### config.mk
export PLATFORM = asap7
export DESIGN_NAME = mips_run_ctrl
export DESIGN_NICKNAME = d
export VERILOG_FILES = /design/src/rtl/mips_run_ctrl_pkg.sv /design/src/rtl/mips_halt_detect.sv /design/src/rtl/mips_run_ctrl.sv
export SDC_FILE = /design/constraint.sdc
export NUM_CORES = 1
export LEC_CHECK = 0
export BUFFER_PORTS_ARGS = -buffer_cell BUFx4_ASAP7_75t_R
export CAP_MARGIN = 20
export CORE_MARGIN = 1
export CORE_UTILIZATION = 45
export CORNER = TC
export CTS_CLUSTER_SIZE = 20
export DETAILED_ROUTE_END_ITERATION = 8
export PLACE_DENSITY = 0.67
export SKIP_LAST_GASP = 1
export SYNTH_ARGS = -nofsm -noshare
export SYNTH_HDL_FRONTEND = slang
export SYNTH_SLANG_ARGS = --single-unit
### constraint.sdc
# times in ps, capacitances in fF
create_clock -name clk -period 940 [get_ports clk]
set_input_delay 47 -clock clk [delete_from_list [all_inputs] [get_ports clk]]
set_output_delay 47 -clock clk [all_outputs]
set_load 2 [all_outputs]
### src/rtl/mips_run_ctrl_pkg.sv
// Shared definitions for the MIPS run controller: FSM state encoding and small helpers.
package mips_run_ctrl_pkg;

    typedef enum logic [2:0] {
        ST_IDLE    = 3'd0,
        ST_HOLD    = 3'd1,
        ST_RUN     = 3'd2,
        ST_DONE    = 3'd3,
        ST_TIMEOUT = 3'd4
    } state_t;

    // States in which a start pulse launches a new run.
    function automatic logic accepts_start(input state_t s);
        return (s == ST_IDLE) || (s == ST_DONE) || (s == ST_TIMEOUT);
    endfunction

endpackage

### src/rtl/mips_halt_detect.sv
// Per-core "j ." detector: captures the PC each RUN cycle, counts consecutive repeats,
// and raises a sticky halted flag once the repeat count reaches STALL_LIMIT.
module mips_halt_detect #(
    parameter int PC_W        = 32,
    parameter int STALL_LIMIT = 8
) (
    input  logic            clk,
    input  logic            rst,
    input  logic            clr,
    input  logic            en,
    input  logic [PC_W-1:0] pc,
    output logic            halted
);

    localparam int SW = $clog2(STALL_LIMIT + 1);

    logic [PC_W-1:0] prev_pc;
    logic            prev_valid;
    logic [SW-1:0]   stall_cnt;
    logic            repeat_pc;

    // The first enabled cycle after a clear only captures, so it can never count as a repeat.
    assign repeat_pc = prev_valid && (pc == prev_pc);

    always_ff @(posedge clk or negedge rst) begin
        if (!rst) begin
            prev_pc    <= '0;
            prev_valid <= 1'b0;
            stall_cnt  <= '0;
            halted     <= 1'b0;
        end else if (clr) begin
            prev_pc    <= '0;
            prev_valid <= 1'b0;
            stall_cnt  <= '0;
            halted     <= 1'b0;
        end else if (en) begin
            prev_pc    <= pc;
            prev_valid <= 1'b1;
            if (repeat_pc) begin
                if (stall_cnt != SW'(STALL_LIMIT)) begin
                    stall_cnt <= stall_cnt + SW'(1);
                end
                if (stall_cnt == SW'(STALL_LIMIT - 1)) begin
                    halted <= 1'b1;
                end
            end else begin
                stall_cnt <= '0;
            end
        end
    end

endmodule

### src/rtl/mips_run_ctrl.sv
// Run controller for MIPS cores: sequences core reset, counts RUN cycles, detects the
// all-cores-halted end condition and aborts runaway programs with a watchdog.
module mips_run_ctrl
    import mips_run_ctrl_pkg::*;
#(
    parameter int N_CORES     = 1,
    parameter int PC_W        = 32,
    parameter int CNT_W       = 32,
    parameter int RST_CYCLES  = 4,
    parameter int STALL_LIMIT = 8,
    parameter int MAX_CYCLES  = 0
) (
    input  logic                      clk,
    input  logic                      rst,
    input  logic                      start,
    input  logic [N_CORES*PC_W-1:0]   core_pc,
    output logic [N_CORES-1:0]        core_rst_n,
    output logic                      running,
    output logic [N_CORES-1:0]        halted,
    output logic                      done,
    output logic                      timeout,
    output logic [CNT_W-1:0]          cycle_count,
    output state_t                    state
);

    localparam int HW = $clog2(RST_CYCLES + 1);

    state_t               next_state;
    logic                 start_ok;
    logic                 all_halted;
    logic                 wd_expired;
    logic [HW-1:0]        hold_cnt;
    logic [N_CORES-1:0]   core_rst_n_d;
    logic                 running_d;
    logic                 done_d;
    logic                 timeout_d;

    assign start_ok   = start && accepts_start(state);
    assign all_halted = &halted;
    assign wd_expired = (MAX_CYCLES != 0) && (cycle_count == CNT_W'(MAX_CYCLES));

    always_ff @(posedge clk or negedge rst) begin
        if (!rst) begin
            state <= ST_IDLE;
        end else begin
            state <= next_state;
        end
    end

    always_comb begin
        next_state = state;
        case (state)
            ST_IDLE, ST_DONE, ST_TIMEOUT: begin
                if (start) next_state = ST_HOLD;
            end
            ST_HOLD: begin
                if (hold_cnt == '0) next_state = ST_RUN;
            end
            ST_RUN: begin
                // A run that completes on the watchdog's last cycle still counts as done.
                if (all_halted)      next_state = ST_DONE;
                else if (wd_expired) next_state = ST_TIMEOUT;
            end
            default: next_state = ST_IDLE;
        endcase
    end

    // Outputs are decoded from the next state and registered, so they line up with the state.
    always_comb begin
        core_rst_n_d = '0;
        running_d    = 1'b0;
        done_d       = 1'b0;
        timeout_d    = 1'b0;
        case (next_state)
            ST_RUN: begin
                core_rst_n_d = '1;
                running_d    = 1'b1;
            end
            ST_DONE: begin
                core_rst_n_d = '1;
                done_d       = 1'b1;
            end
            ST_TIMEOUT: begin
                core_rst_n_d = '1;
                timeout_d    = 1'b1;
            end
            default: ;
        endcase
    end

    always_ff @(posedge clk or negedge rst) begin
        if (!rst) begin
            core_rst_n <= '0;
            running    <= 1'b0;
            done       <= 1'b0;
            timeout    <= 1'b0;
        end else begin
            core_rst_n <= core_rst_n_d;
            running    <= running_d;
            done       <= done_d;
            timeout    <= timeout_d;
        end
    end

    always_ff @(posedge clk or negedge rst) begin
        if (!rst) begin
            hold_cnt <= '0;
        end else if (start_ok) begin
            hold_cnt <= HW'(RST_CYCLES - 1);
        end else if (state == ST_HOLD && hold_cnt != '0) begin
            hold_cnt <= hold_cnt - HW'(1);
        end
    end

    always_ff @(posedge clk or negedge rst) begin
        if (!rst) begin
            cycle_count <= '0;
        end else if (start_ok) begin
            cycle_count <= '0;
        end else if (next_state == ST_RUN && cycle_count != {CNT_W{1'b1}}) begin
            cycle_count <= cycle_count + CNT_W'(1);
        end
    end

    for (genvar i = 0; i < N_CORES; i++) begin : g_core
        mips_halt_detect #(
            .PC_W        (PC_W),
            .STALL_LIMIT (STALL_LIMIT)
        ) u_halt_detect (
            .clk    (clk),
            .rst    (rst),
            .clr    (start_ok),
            .en     (state == ST_RUN),
            .pc     (core_pc[i*PC_W +: PC_W]),
            .halted (halted[i])
        );
    end

endmodule

Yosys cells after proc, flatten, opt, wreduce, memory -nomap -nowiden
Index checks and enable logic that the tools add are counted.

word-level totals
  input bits = 35
  flip-flop bits (word level) = 80
  output and inout bits = 40
  logic and storage cells = 68

operators by class
  reductions and logical operators = 18
  equal/unequal tests = 12
  $add $sub $neg = 3
  multiplexer cells = 24

operators with widths
  operator                 number
  $mux W32                 4
  $add A32 B1 Y32 const B  1
  $eq A32 B32 Y1           1
  $ne A32 B32 Y1 const B   1
  $mux W4                  4
  $mux W3                  5
  $eq A3 B2 Y1 const B     4
  $mux W1                  10
  $reduce_bool A2 Y1       5
  $pmux W3 S3              1
  $eq A3 B3 Y1 const B     2
  $logic_not A3 Y1         2
  $reduce_or A3 Y1         2
  $add A4 B1 Y4 const B    1
  $eq A4 B3 Y1 const B     1
  $logic_and A1 B1 Y1      4
  $ne A4 B4 Y1 const B     1
  $eq A3 B1 Y1 const B     1
  $ne A3 B2 Y1 const B     1
  $reduce_and A3 Y1        1
  $reduce_bool A3 Y1       1
  $sub A3 B1 Y3 const B    1
  $logic_or A1 B1 Y1       2
  $reduce_and A2 Y1        1

Depth between registers and ports, before layout
Gate-level depths: netlist (run 1).

  depth in word-level cells = 7
  mapped depth = 8
  gate-level depth less buffers = 6

Hierarchy
A second synthesis (run 1) with hierarchy kept.

second synthesis, totals
  cell total of the unflattened synthesis = 436
  area, all modules = 64.502 µm²

by module, submodules not included
  module            cells each  times used  area an instance (µm²)
  mips_run_ctrl     250         1           33.709
  mips_halt_detect  186         1           30.793

Worst setup path before layout (run 1)
No wires, ideal clock.

  path type = register to register
  start = reg cycle_count[0]
  end = reg cycle_count[0]
  period minus slack after synthesis = 352.6 ps
  library setup time = 19.4 ps
  required time = 920.6 ps
  cell stages (with the launch flop) = 8
  data arrival time = 333.2 ps
  setup slack = 587.4 ps
  cell sequence = DFFASRHQNx1 OR4x2 NOR3x1 AND4x1 AO211x2 BUFx2 AND3x1 AO21x1

on the way
  word-level cells in the longest chain between the ends = 3

RTL lines
  element                                                   line                                        source
  from (decl)                                               mips_run_ctrl.sv:22                         output logic [CNT_W-1:0] cycle_count,
  from (signal assigned)                                    mips_run_ctrl.sv:121                        cycle_count <= cycle_count + CNT_W'(1);
  $add A32 B1 Y32 / $ne A32 B32 Y1 (equally long branches)  mips_run_ctrl.sv:121, mips_run_ctrl.sv:120
  $mux W32 / $logic_and A1 B1 Y1 (equally long branches)    mips_run_ctrl.sv:120                        end else if (next_state == ST_RUN && cycle_count != {CNT_W{1'b1}}) begin
  $mux W32 / $reduce_bool A2 Y1 (equally long branches)     n/a

Parallel ways exist; a longest one is shown, timed or not. The select of a mux whose other input is x is not followed.
A chain may end at the register's enable or synchronous reset.

Worst setup path in the final report (run 1)
  start = reg cycle_count[0]
  end = reg cycle_count[6]

Same word-level chain as after synthesis.

==> metrics.txt, run 1 <==
status completed; Post-Synthesis Cells 456; Area Overhead vs Synth 20.9%; critical path class flip-flop to flip-flop; total CTS buffers 9; first-pass GRT wire length 2.21 mm; largest net degree at the start of global routing 80; total grt overflow 0; crit end category flip-flop; Avg Vias per Cell 7.08; final hold violations 0; worst reg2reg startpoint cycle_count[0]; Synth Flop Type DFFASRHQNx1; CTS tree done; # hold bufs at CTS 0; syn_area_per_cell 0.145 um2; Post-Syn Area 66.1 um2; Setup Fix Bufs, Post-CTS 0; Slowest-stage cell, CP DFFASRHQNx1; fin. max-slew vios 0; Synth top area share 45.3%; # setup viols final 0; # rows 44; Synth Warn # 1; WL final 1.34 mm; WHS 11.4 ps; Achievable Freq 2400 MHz; # IOs 75; initial core utilization 46.2%; crit path capture cycle_count[6]; Avg WL per Cell 1.94 um; Period Utilization, post-route 44.4%; skew final 5.32 ps; startpoint types flip-flop; Yosys cell types 31; drt drc 0; vias in the first global route 4,634; Chip Height 14.1 um; Core ar. 143 um2; R2R Path End cycle_count[6]; pwr dens 4250 nW/um2; top cells by area, synth DFFASRHQNx1, NOR2x1, AO22x1; Tightest Pin Transition 225 ps; Layout Utilization 55.9%; RSZ-0062 raised after global routing false; CP arrival 476 ps; most frequent cell after synthesis DFFASRHQNx1; TritonCTS Sinks 79; share of layout cells above drive strength 1 26.7%; gr usage total 8.59%; DP Wirelength 939 um; Final ANT Viol Nets 0; min-delay worst type input port to asynchronous set/reset pin; CTS H-tree depth 3; Crit Path Max Fanout 39; Fill cells 807; setup TNS after final layout 0 ps; worst-skew pair later-pin latency 64 ps; die area 199 um2; Vias 4,897; Register-to-Register Setup Slack 523 ps; RePlAce Congestion 0.522; Rel. slew slack 29.7%; #FFs+latches synth 79; min Tclk post-route 417 ps; max-cap violation count 0; DIE WIDTH 14.1 um; drt initial violations 86; top cells by instance count after synthesis DFFASRHQNx1, NOR2x1, INVx1; I/O Buffers 74; Seq/Total Area, Yosys 45.3%; Ant. Diodes 0; crit path launch cycle_count[0]; VDD IR max 1.08 mV; FFs w/ async S/R, synth 100%; cell taking the most area after synthesis DFFASRHQNx1; drt first pass iters 3; Critical Path Max Stage Delay 76 ps; crit path cell chain OR4x2, NOR3x1, AND4x1, AOI211x1, BUFx3, OA211x2, AO221x1; root cell of the clock tree BUFx4; maximum buffer depth of the clock tree 2; Final nets 635; CTS-repair resized insts 0; worst reg2reg path depth 7; Lkg Pwr 57.0 nW; Worst-path clk slew 23 ps; CP Data Required Time 998 ps
-- area by class of cell --
type                       instances  area, um2  area share, %
timing repair buffer              77       7.81           9.78
inverter                          52       2.27           2.85
tie                               79       3.46           4.32
tap                               88       2.57           3.21
multi-input combinational        302       32.2           40.3
clock buffer                      15       1.66           2.08
sequential                        79       29.9           37.5
-- sequential cells by signal, summed over array words and instances (netlist names) --
register                         cells
running                              1
g_core.u_halt_detect.prev_valid      1
g_core.u_halt_detect.stall_cnt       4
state                                3
cycle_count                         32
g_core.u_halt_detect.halted          1
core_rst_n                           1
g_core.u_halt_detect.prev_pc        32
done                                 1
hold_cnt                             3
-- critical path: cells and delay by family (launching register included) --
kind | cells | cell delay, ps
buf+inv | 1 | 52
simple gates | 3 | 148
flops | 1 | 76
compound gates | 3 | 120
-- routing by layer --
metal / wire (um) / global-route usage, %
M3: 651 / 16.5
M2: 536 / 20.2
M7: 0 / 0
M6: 0 / 0
M4: 97 / 2.31
M5: 56 / 3.29
-- power by group --
group / switching, mW / internal (mW) / leakage [nW]
sequential: 0.0269 / 0.109 / 11.7
combinational: 0.0730 / 0.0679 / 43.3
clock: 0.0317 / 0.0309 / 2.00
total: 0.132 / 0.208 / 57.0
-- metrics by stage --
stage | setup WS, ps | power, mW | cell area [um2] | instances
floorplan | 587 | 0.256 | 69.5 | 534
global placement | 545 | 0.277 | 78.3 | 677
detailed placement | 533 | 0.279 | 78.3 | 677
CTS | 530 | 0.341 | 79.9 | 692
global route | 515 | 0.355 | 79.9 | 692
finish | 523 | 0.340 | 79.9 | 692
-- cells by family (layout without fill, tap and decap cells) --
logic type / after synthesis / count (layout) / synth area share, %
AO/OA/AOI/OAI: 116 / 116 / 21.5
XOR/XNOR: 13 / 13 / 3.15
buffers and inverters: 74 / 144 / 5.91
flip-flops: 79 / 79 / 45.3
other: 1 / 79 / 0.0662
AND/OR/NAND/NOR: 173 / 173 / 24.1
-- cells in the final DEF (no fill, tap or decap) --
master and instances:
OR3x1 17, OA211x2 9, AND3x1 29, TIEHIx1 79
AO22x1 32, OA22x2 5, OR4x2 1, AND4x1 12
BUFx4 83, BUFx2 3, BUFx8 3, AO221x1 8
OR2x2 9, DFFASRHQNx1 79, AND2x2 17, OR4x1 13
AND5x1 6, AOI21x1 10, AOI22x1 6, AOI211x1 4
NOR3x1 2, OA31x2 1, OAI22x1 1, INVx1 52
OA21x2 13, XOR2x2 13, AO211x2 1, NOR2x1 53
AO21x1 22, NAND2x1 11, BUFx3 3, OAI21x1 4
OR5x1 3
-- how the worst min path moves through the flow --
stage,startpoint,end,slack [ps],cells after the start
3_3_place_gp,hold_cnt[2],hold_cnt[2],64,1
5_1_grt,core_pc[22],g_core[0].u_halt_detect.prev_pc[22],6,2
3_5_place_dp,hold_cnt[2],hold_cnt[2],65,1
2_1_floorplan,rst,core_rst_n,26,0
6_report,rst,cycle_count[5],11,1
4_1_cts,core_pc[25],g_core[0].u_halt_detect.prev_pc[25],10,2
Note: power is estimated with default switching activity, not from simulation.
==> run 2, diff against run 1 <==
==> constraint.sdc (replaced) <==
# times in ps, capacitances in fF
create_clock -name clk -period 410 [get_ports clk]
set_input_delay 20.5 -clock clk [delete_from_list [all_inputs] [get_ports clk]]
set_output_delay 20.5 -clock clk [all_outputs]
set_load 2 [all_outputs]
==> run 2 against run 1 <==
Sequential power grew 130%. Clock skew down 1.5 ps. Clock-buffer cell count shrank 1. Global-route usage up 0.13 points. Via count rose by 6.1%. Wire length rose by 4.7%. Sequential cell count did not move. Maximum frequency increased by 14%. Critical endpoint is now cycle_count[30]. Largest cell class unchanged.
==> metrics.txt, run 2 (synthesis results as in run 1) <==
drt first pass iters 5 (+2); initial core utilization 46.2% (unchanged); Tightest Pin Transition 202 ps (-23.1 ps); # IOs 75 (unchanged); max-cap violation count 0 (unchanged); die area 199 um2 (unchanged); pwr dens 9450 nW/um2 (+120%); I/O Buffers 74 (unchanged); Chip Height 14.1 um (unchanged); DP Wirelength 954 um (+1.6%); WL final 1.41 mm (+4.7%); vias in the first global route 4,772 (+3.0%); worst-skew pair later-pin latency 64 ps (about the same); CP arrival 414 ps (-62 ps); drt initial violations 238 (+180%); Avg Vias per Cell 6.84 (-3.4%); first-pass GRT wire length 2.22 mm (+0.45%); gr usage total 8.72% (+0.13 points); FF+latch area 29.9 um2 (unchanged); largest net degree at the start of global routing 80 (unchanged); VDD IR max 3.31 mV (+210%); Post-DP Area 78.7 um2 (+0.48%); Ant. Diodes 0 (unchanged); Final nets 702 (+11%); min-delay worst type input port to flip-flop; # rows 44 (unchanged); CTS tree done; Lkg Pwr 62.4 nW (+9.4%); Avg WL per Cell 1.85 um (-4.7%); TritonCTS Sinks 79 (unchanged); drt drc 0 (unchanged); share of layout cells above drive strength 1 34.1% (+7.4 points); CP Data Required Time 457 ps (-542 ps); Crit Path Max Fanout 19 (-51%); maximum buffer depth of the clock tree 2 (unchanged); Area Overhead vs Synth 28.7%; Period Utilization, post-route 89.6% (+45 points); biggest regs cycle_count x32, g_core.u_halt_detect.prev_pc x32, g_core.u_halt_detect.stall_cnt x4; total CTS buffers 9 (unchanged); Rel. slew slack 36.9% (+7.2 points); skew final 3.78 ps (-1.54 ps); Vias 5,196 (+6.1%); Finished Layout Cells 760 (+9.8%); Design Power 804 uW (+140%); Fill cells 756 (-6.3%); commonest non-fill, non-tap cells in the layout BUFx4, DFFASRHQNx1, TIEHIx1; final hold violations 0 (unchanged); multi-input combinational cell area 32.2 um2 (unchanged); CTS H-tree depth 3 (unchanged); RSZ-0062 raised after global routing false; total grt overflow 0 (unchanged); Achievable Freq 2720 MHz (+14%); placed cells 680 (+0.44%); # setup viols final 0 (unchanged); crit end category flip-flop; critical path class flip-flop to flip-flop; setup TNS after final layout 0 ps (unchanged); final instance area 85.1 um2 (+6.4%); Core ar. 143 um2 (unchanged); min Tclk post-route 367 ps (-50.1 ps); DIE WIDTH 14.1 um (unchanged); commonest non-fill, non-tap cell in the layout BUFx4; status completed; RePlAce Congestion 0.536 (+2.8%); Worst-path clk slew 24 ps (about the same); startpoint types flip-flop; root cell of the clock tree BUFx4; Final ANT Viol Nets 0 (unchanged); fin. max-slew vios 0 (unchanged)
run 2: changes by cell type in the layout (fill, tap and decap cells not counted):
| cell | previous run | this run |
|---|---|---|
| BUFx2 | 3 | 66 |
| BUFx6f | 0 | 2 |
| BUFx10 | 0 | 1 |
| BUFx8 | 3 | 2 |
| BUFx3 | 3 | 4 |
| INVx3 | 0 | 2 |
run 2: where the power goes:
| part | total, mW | internal [mW] | switching, mW |
|---|---|---|---|
| registers | 0.313 | 0.250 | 0.0623 |
| logic | 0.341 | 0.168 | 0.173 |
| clock network | 0.151 | 0.0726 | 0.0783 |
| total | 0.804 | 0.491 | 0.313 |
run 2: stage by stage:
stage,util [%],hold WS [ps],setup WS [ps]
after floorplan,-,-0.663,57.4
after global placement,55.0,55.3,53.0
after detailed placement,55.0,55.6,44.0
after CTS,58.7,0.0260,42.8
after global routing,59.5,0.112,32.2
final,59.5,3.13,42.6
run 2: layout make-up:
type,count,share of cell area (%)
clock buffer,14,1.90
timing repair buffer,144,15.1
multi-input combinational,302,37.9
sequential,79,35.2
inverter,52,2.67
clock inverter,2,0.171
tap,88,3.02
tie,79,4.06
run 2: timing repair:
| action | in CTS | in global routing |
|---|---|---|
| setup endpoints to repair | 0 | 0 |
| gates resized for setup | 0 | 0 |
| setup buffers | 0 | 0 |
| hold buffers | 49 | 15 |
| endpoints found under the hold margin | 78 | 15 |
run 2: critical path, stage by stage (launching register included):
cell         delay [ps]
DFFASRHQNx1          78
OR4x2                64
NOR3x1               21
AND4x1               44
AO211x2              68
OR5x1                45
AND3x1               27
run 2: worst paths after layout:
kind	from	to	slack (ps)	depth (start not counted)
max	cycle_count[0]	cycle_count[30]	43	6
min reg2reg	hold_cnt[2]	hold_cnt[2]	64	1
min in group asynchronous	rst	cycle_count[10]	8	2
min	core_pc[19]	g_core[0].u_halt_detect.prev_pc[19]	3	3
max in group asynchronous	rst	g_core[0].u_halt_detect.prev_pc[4]	357	2
max reg2reg	cycle_count[0]	cycle_count[30]	43	6
run 2: per-layer routing:
| layer | wire length [um] | global-route usage (%) |
|---|---|---|
| M3 | 679 | 16.4 |
| M2 | 552 | 20.8 |
| M7 | 0 | 0 |
| M5 | 52 | 3.38 |
| M6 | 0 | 0 |
| M4 | 120 | 2.27 |
==> run 3, diff against run 2 <==
--- a/config.mk
+++ b/config.mk
@@ -13,6 +13,7 @@
 export CTS_CLUSTER_SIZE = 20
 export DETAILED_ROUTE_END_ITERATION = 8
 export PLACE_DENSITY = 0.67
+export RECOVER_POWER = 25
 export SKIP_LAST_GASP = 1
 export SYNTH_ARGS = -nofsm -noshare
 export SYNTH_HDL_FRONTEND = slang
==> run 3 against run 2 <==
The run now ends with slew limit unresolved. Non-clock buffer count did not move. Clock-buffer cell count did not move. Maximum frequency did not move. Critical path depth did not move. Design area barely moved. Sequential cell count did not move. Core utilization barely moved. Critical path type unchanged. Critical endpoint unchanged. Largest cell class unchanged. Largest power group unchanged.
==> metrics.txt, run 3 (synthesis results as in run 1) <==
CP arrival 414 ps (about the same); largest net degree at the start of global routing 80 (unchanged); # IOs 75 (unchanged); critical path class flip-flop to flip-flop; Avg Vias per Cell 6.84 (unchanged); Finished Layout Cells 760 (unchanged); Layout Utilization 59.5% (about the same); Chip Height 14.1 um (unchanged); biggest regs cycle_count x32, g_core.u_halt_detect.prev_pc x32, g_core.u_halt_detect.stall_cnt x4; setup TNS after final layout 0 ps (unchanged); Worst-path clk slew 24 ps (about the same); Vias 5,196 (unchanged); I/O Buffers 74 (unchanged); VDD IR max 3.31 mV (about the same); drt first pass iters 5 (unchanged); # setup viols final 0 (unchanged); crit path launch cycle_count[0]; vias in the first global route 4,772 (unchanged); GR Layer Usage M3 16.4% (unchanged); Rel. slew slack -13.2% (-50 points); TritonCTS Sinks 79 (unchanged); commonest non-fill, non-tap cells in the layout BUFx4, DFFASRHQNx1, TIEHIx1; total grt overflow 0 (unchanged); total CTS buffers 9 (unchanged); fin worst setup slack 42.6 ps (unchanged); Final nets 702 (unchanged); maximum buffer depth of the clock tree 2 (unchanged); crit end category flip-flop; DP Wirelength 954 um (unchanged); pwr dens 9460 nW/um2 (about the same); Tightest Pin Transition 362 ps (+160 ps); final hold violations 0 (unchanged); drt initial violations 238 (unchanged); final instance area 85.1 um2 (about the same); Post-DP Area 78.7 um2 (unchanged); fin. max-slew vios 80 (+80); Period Utilization, post-route 89.6% (unchanged); Fill cells 756 (unchanged); CTS-repair resized insts 0 (unchanged); worst-skew pair later-pin latency 64 ps (about the same); worst reg2reg startpoint cycle_count[0]; # hold bufs at CTS 49 (unchanged); status finished with violations; first-pass GRT wire length 2.22 mm (unchanged); RePlAce Congestion 0.536 (unchanged); # rows 44 (unchanged); M4 usage 2.27% (unchanged); RSZ-0062 raised after global routing false; Lkg Pwr 62.3 nW (about the same); drt drc 0 (unchanged); M2 usage 20.8% (unchanged); hold wc startpoint core_pc[19]; Crit Path Max Fanout 19 (unchanged); WL final 1.41 mm (unchanged); max-cap violation count 0 (unchanged); Avg WL per Cell 1.85 um (unchanged); Setup Fix Bufs, Post-CTS 0 (unchanged); failing checks slew limit; CTS H-tree depth 3 (unchanged); worst slack at placement 44.0 ps (unchanged); FF+latch area 29.9 um2 (unchanged); CP Data Required Time 457 ps (about the same); initial core utilization 46.2% (unchanged); Final ANT Viol Nets 0 (unchanged); Core ar. 143 um2 (unchanged); Ant. Diodes 0 (unchanged); die area 199 um2 (unchanged); gr busiest metal M2; DIE WIDTH 14.1 um (unchanged); multi-input combinational cell area 32.2 um2 (unchanged); min-delay worst type input port to flip-flop; root cell of the clock tree BUFx4; startpoint types flip-flop; share of layout cells above drive strength 1 34.1% (unchanged); gr usage total 8.72% (unchanged); Area Overhead vs Synth 28.6% (about the same); commonest non-fill, non-tap cell in the layout BUFx4; CTS tree done; placed cells 680 (unchanged); Achievable Freq 2720 MHz (unchanged); skew final 3.78 ps (unchanged); min Tclk post-route 367 ps (unchanged)
run 3: cell types whose count changed in the layout (fill, tap and decap cells not counted):
cell	previous run	this run
BUFx4	83	82
BUFx2	66	67
run 3: path summary, 6_finish.rpt:
check | slack (ps) | cells past startpoint | end
max | 43 | 6 | cycle_count[30]
max in group asynchronous | 298 | 2 | g_core[0].u_halt_detect.prev_pc[4]
min in group asynchronous | 51 | 2 | cycle_count[10]
min | 3 | 3 | g_core[0].u_halt_detect.prev_pc[19]
min reg2reg | 64 | 1 | hold_cnt[2]
max reg2reg | 43 | 6 | cycle_count[30]
run 3: metrics by stage:
stage          hold slack (ps)  power (mW)
2_1_floorplan           -0.663       0.586
3_5_place_dp              55.6       0.645
6_report                  3.13       0.804
4_1_cts                 0.0260       0.802
3_3_place_gp              55.3       0.640
5_1_grt                  0.112       0.836
run 3: metal layers:
layer	vias up	share of wire, %	wire length [um]
M2	2888	39	552
M3	291	48	679
M4	56	8.5	120
M1	1957	-	-
M6	2	0	0
M7	-	0	0
M5	2	3.7	52
run 3: critical path, cell delays in order (launching register included):
cell and delay, ps:
DFFASRHQNx1 78, OR4x2 64, NOR3x1 21, AND4x1 44
AO211x2 68, OR5x1 45, AND3x1 27
run 3: report_power, final:
group	internal [mW]	leakage [nW]	switching (mW)	total, mW
registers	0.251	11.7	0.0623	0.313
logic	0.168	48.4	0.173	0.341
clock network	0.0726	2.15	0.0783	0.151
run 3: final cells by class:
type / count / share of cell area (%)
multi-input cells: 302 / 37.9
flip-flops and latches: 79 / 35.2
repair buffers: 144 / 15.1
tie cells: 79 / 4.06
well taps: 88 / 3.02
inverters: 52 / 2.67
clock buffers: 14 / 1.90
clock inverters: 2 / 0.171
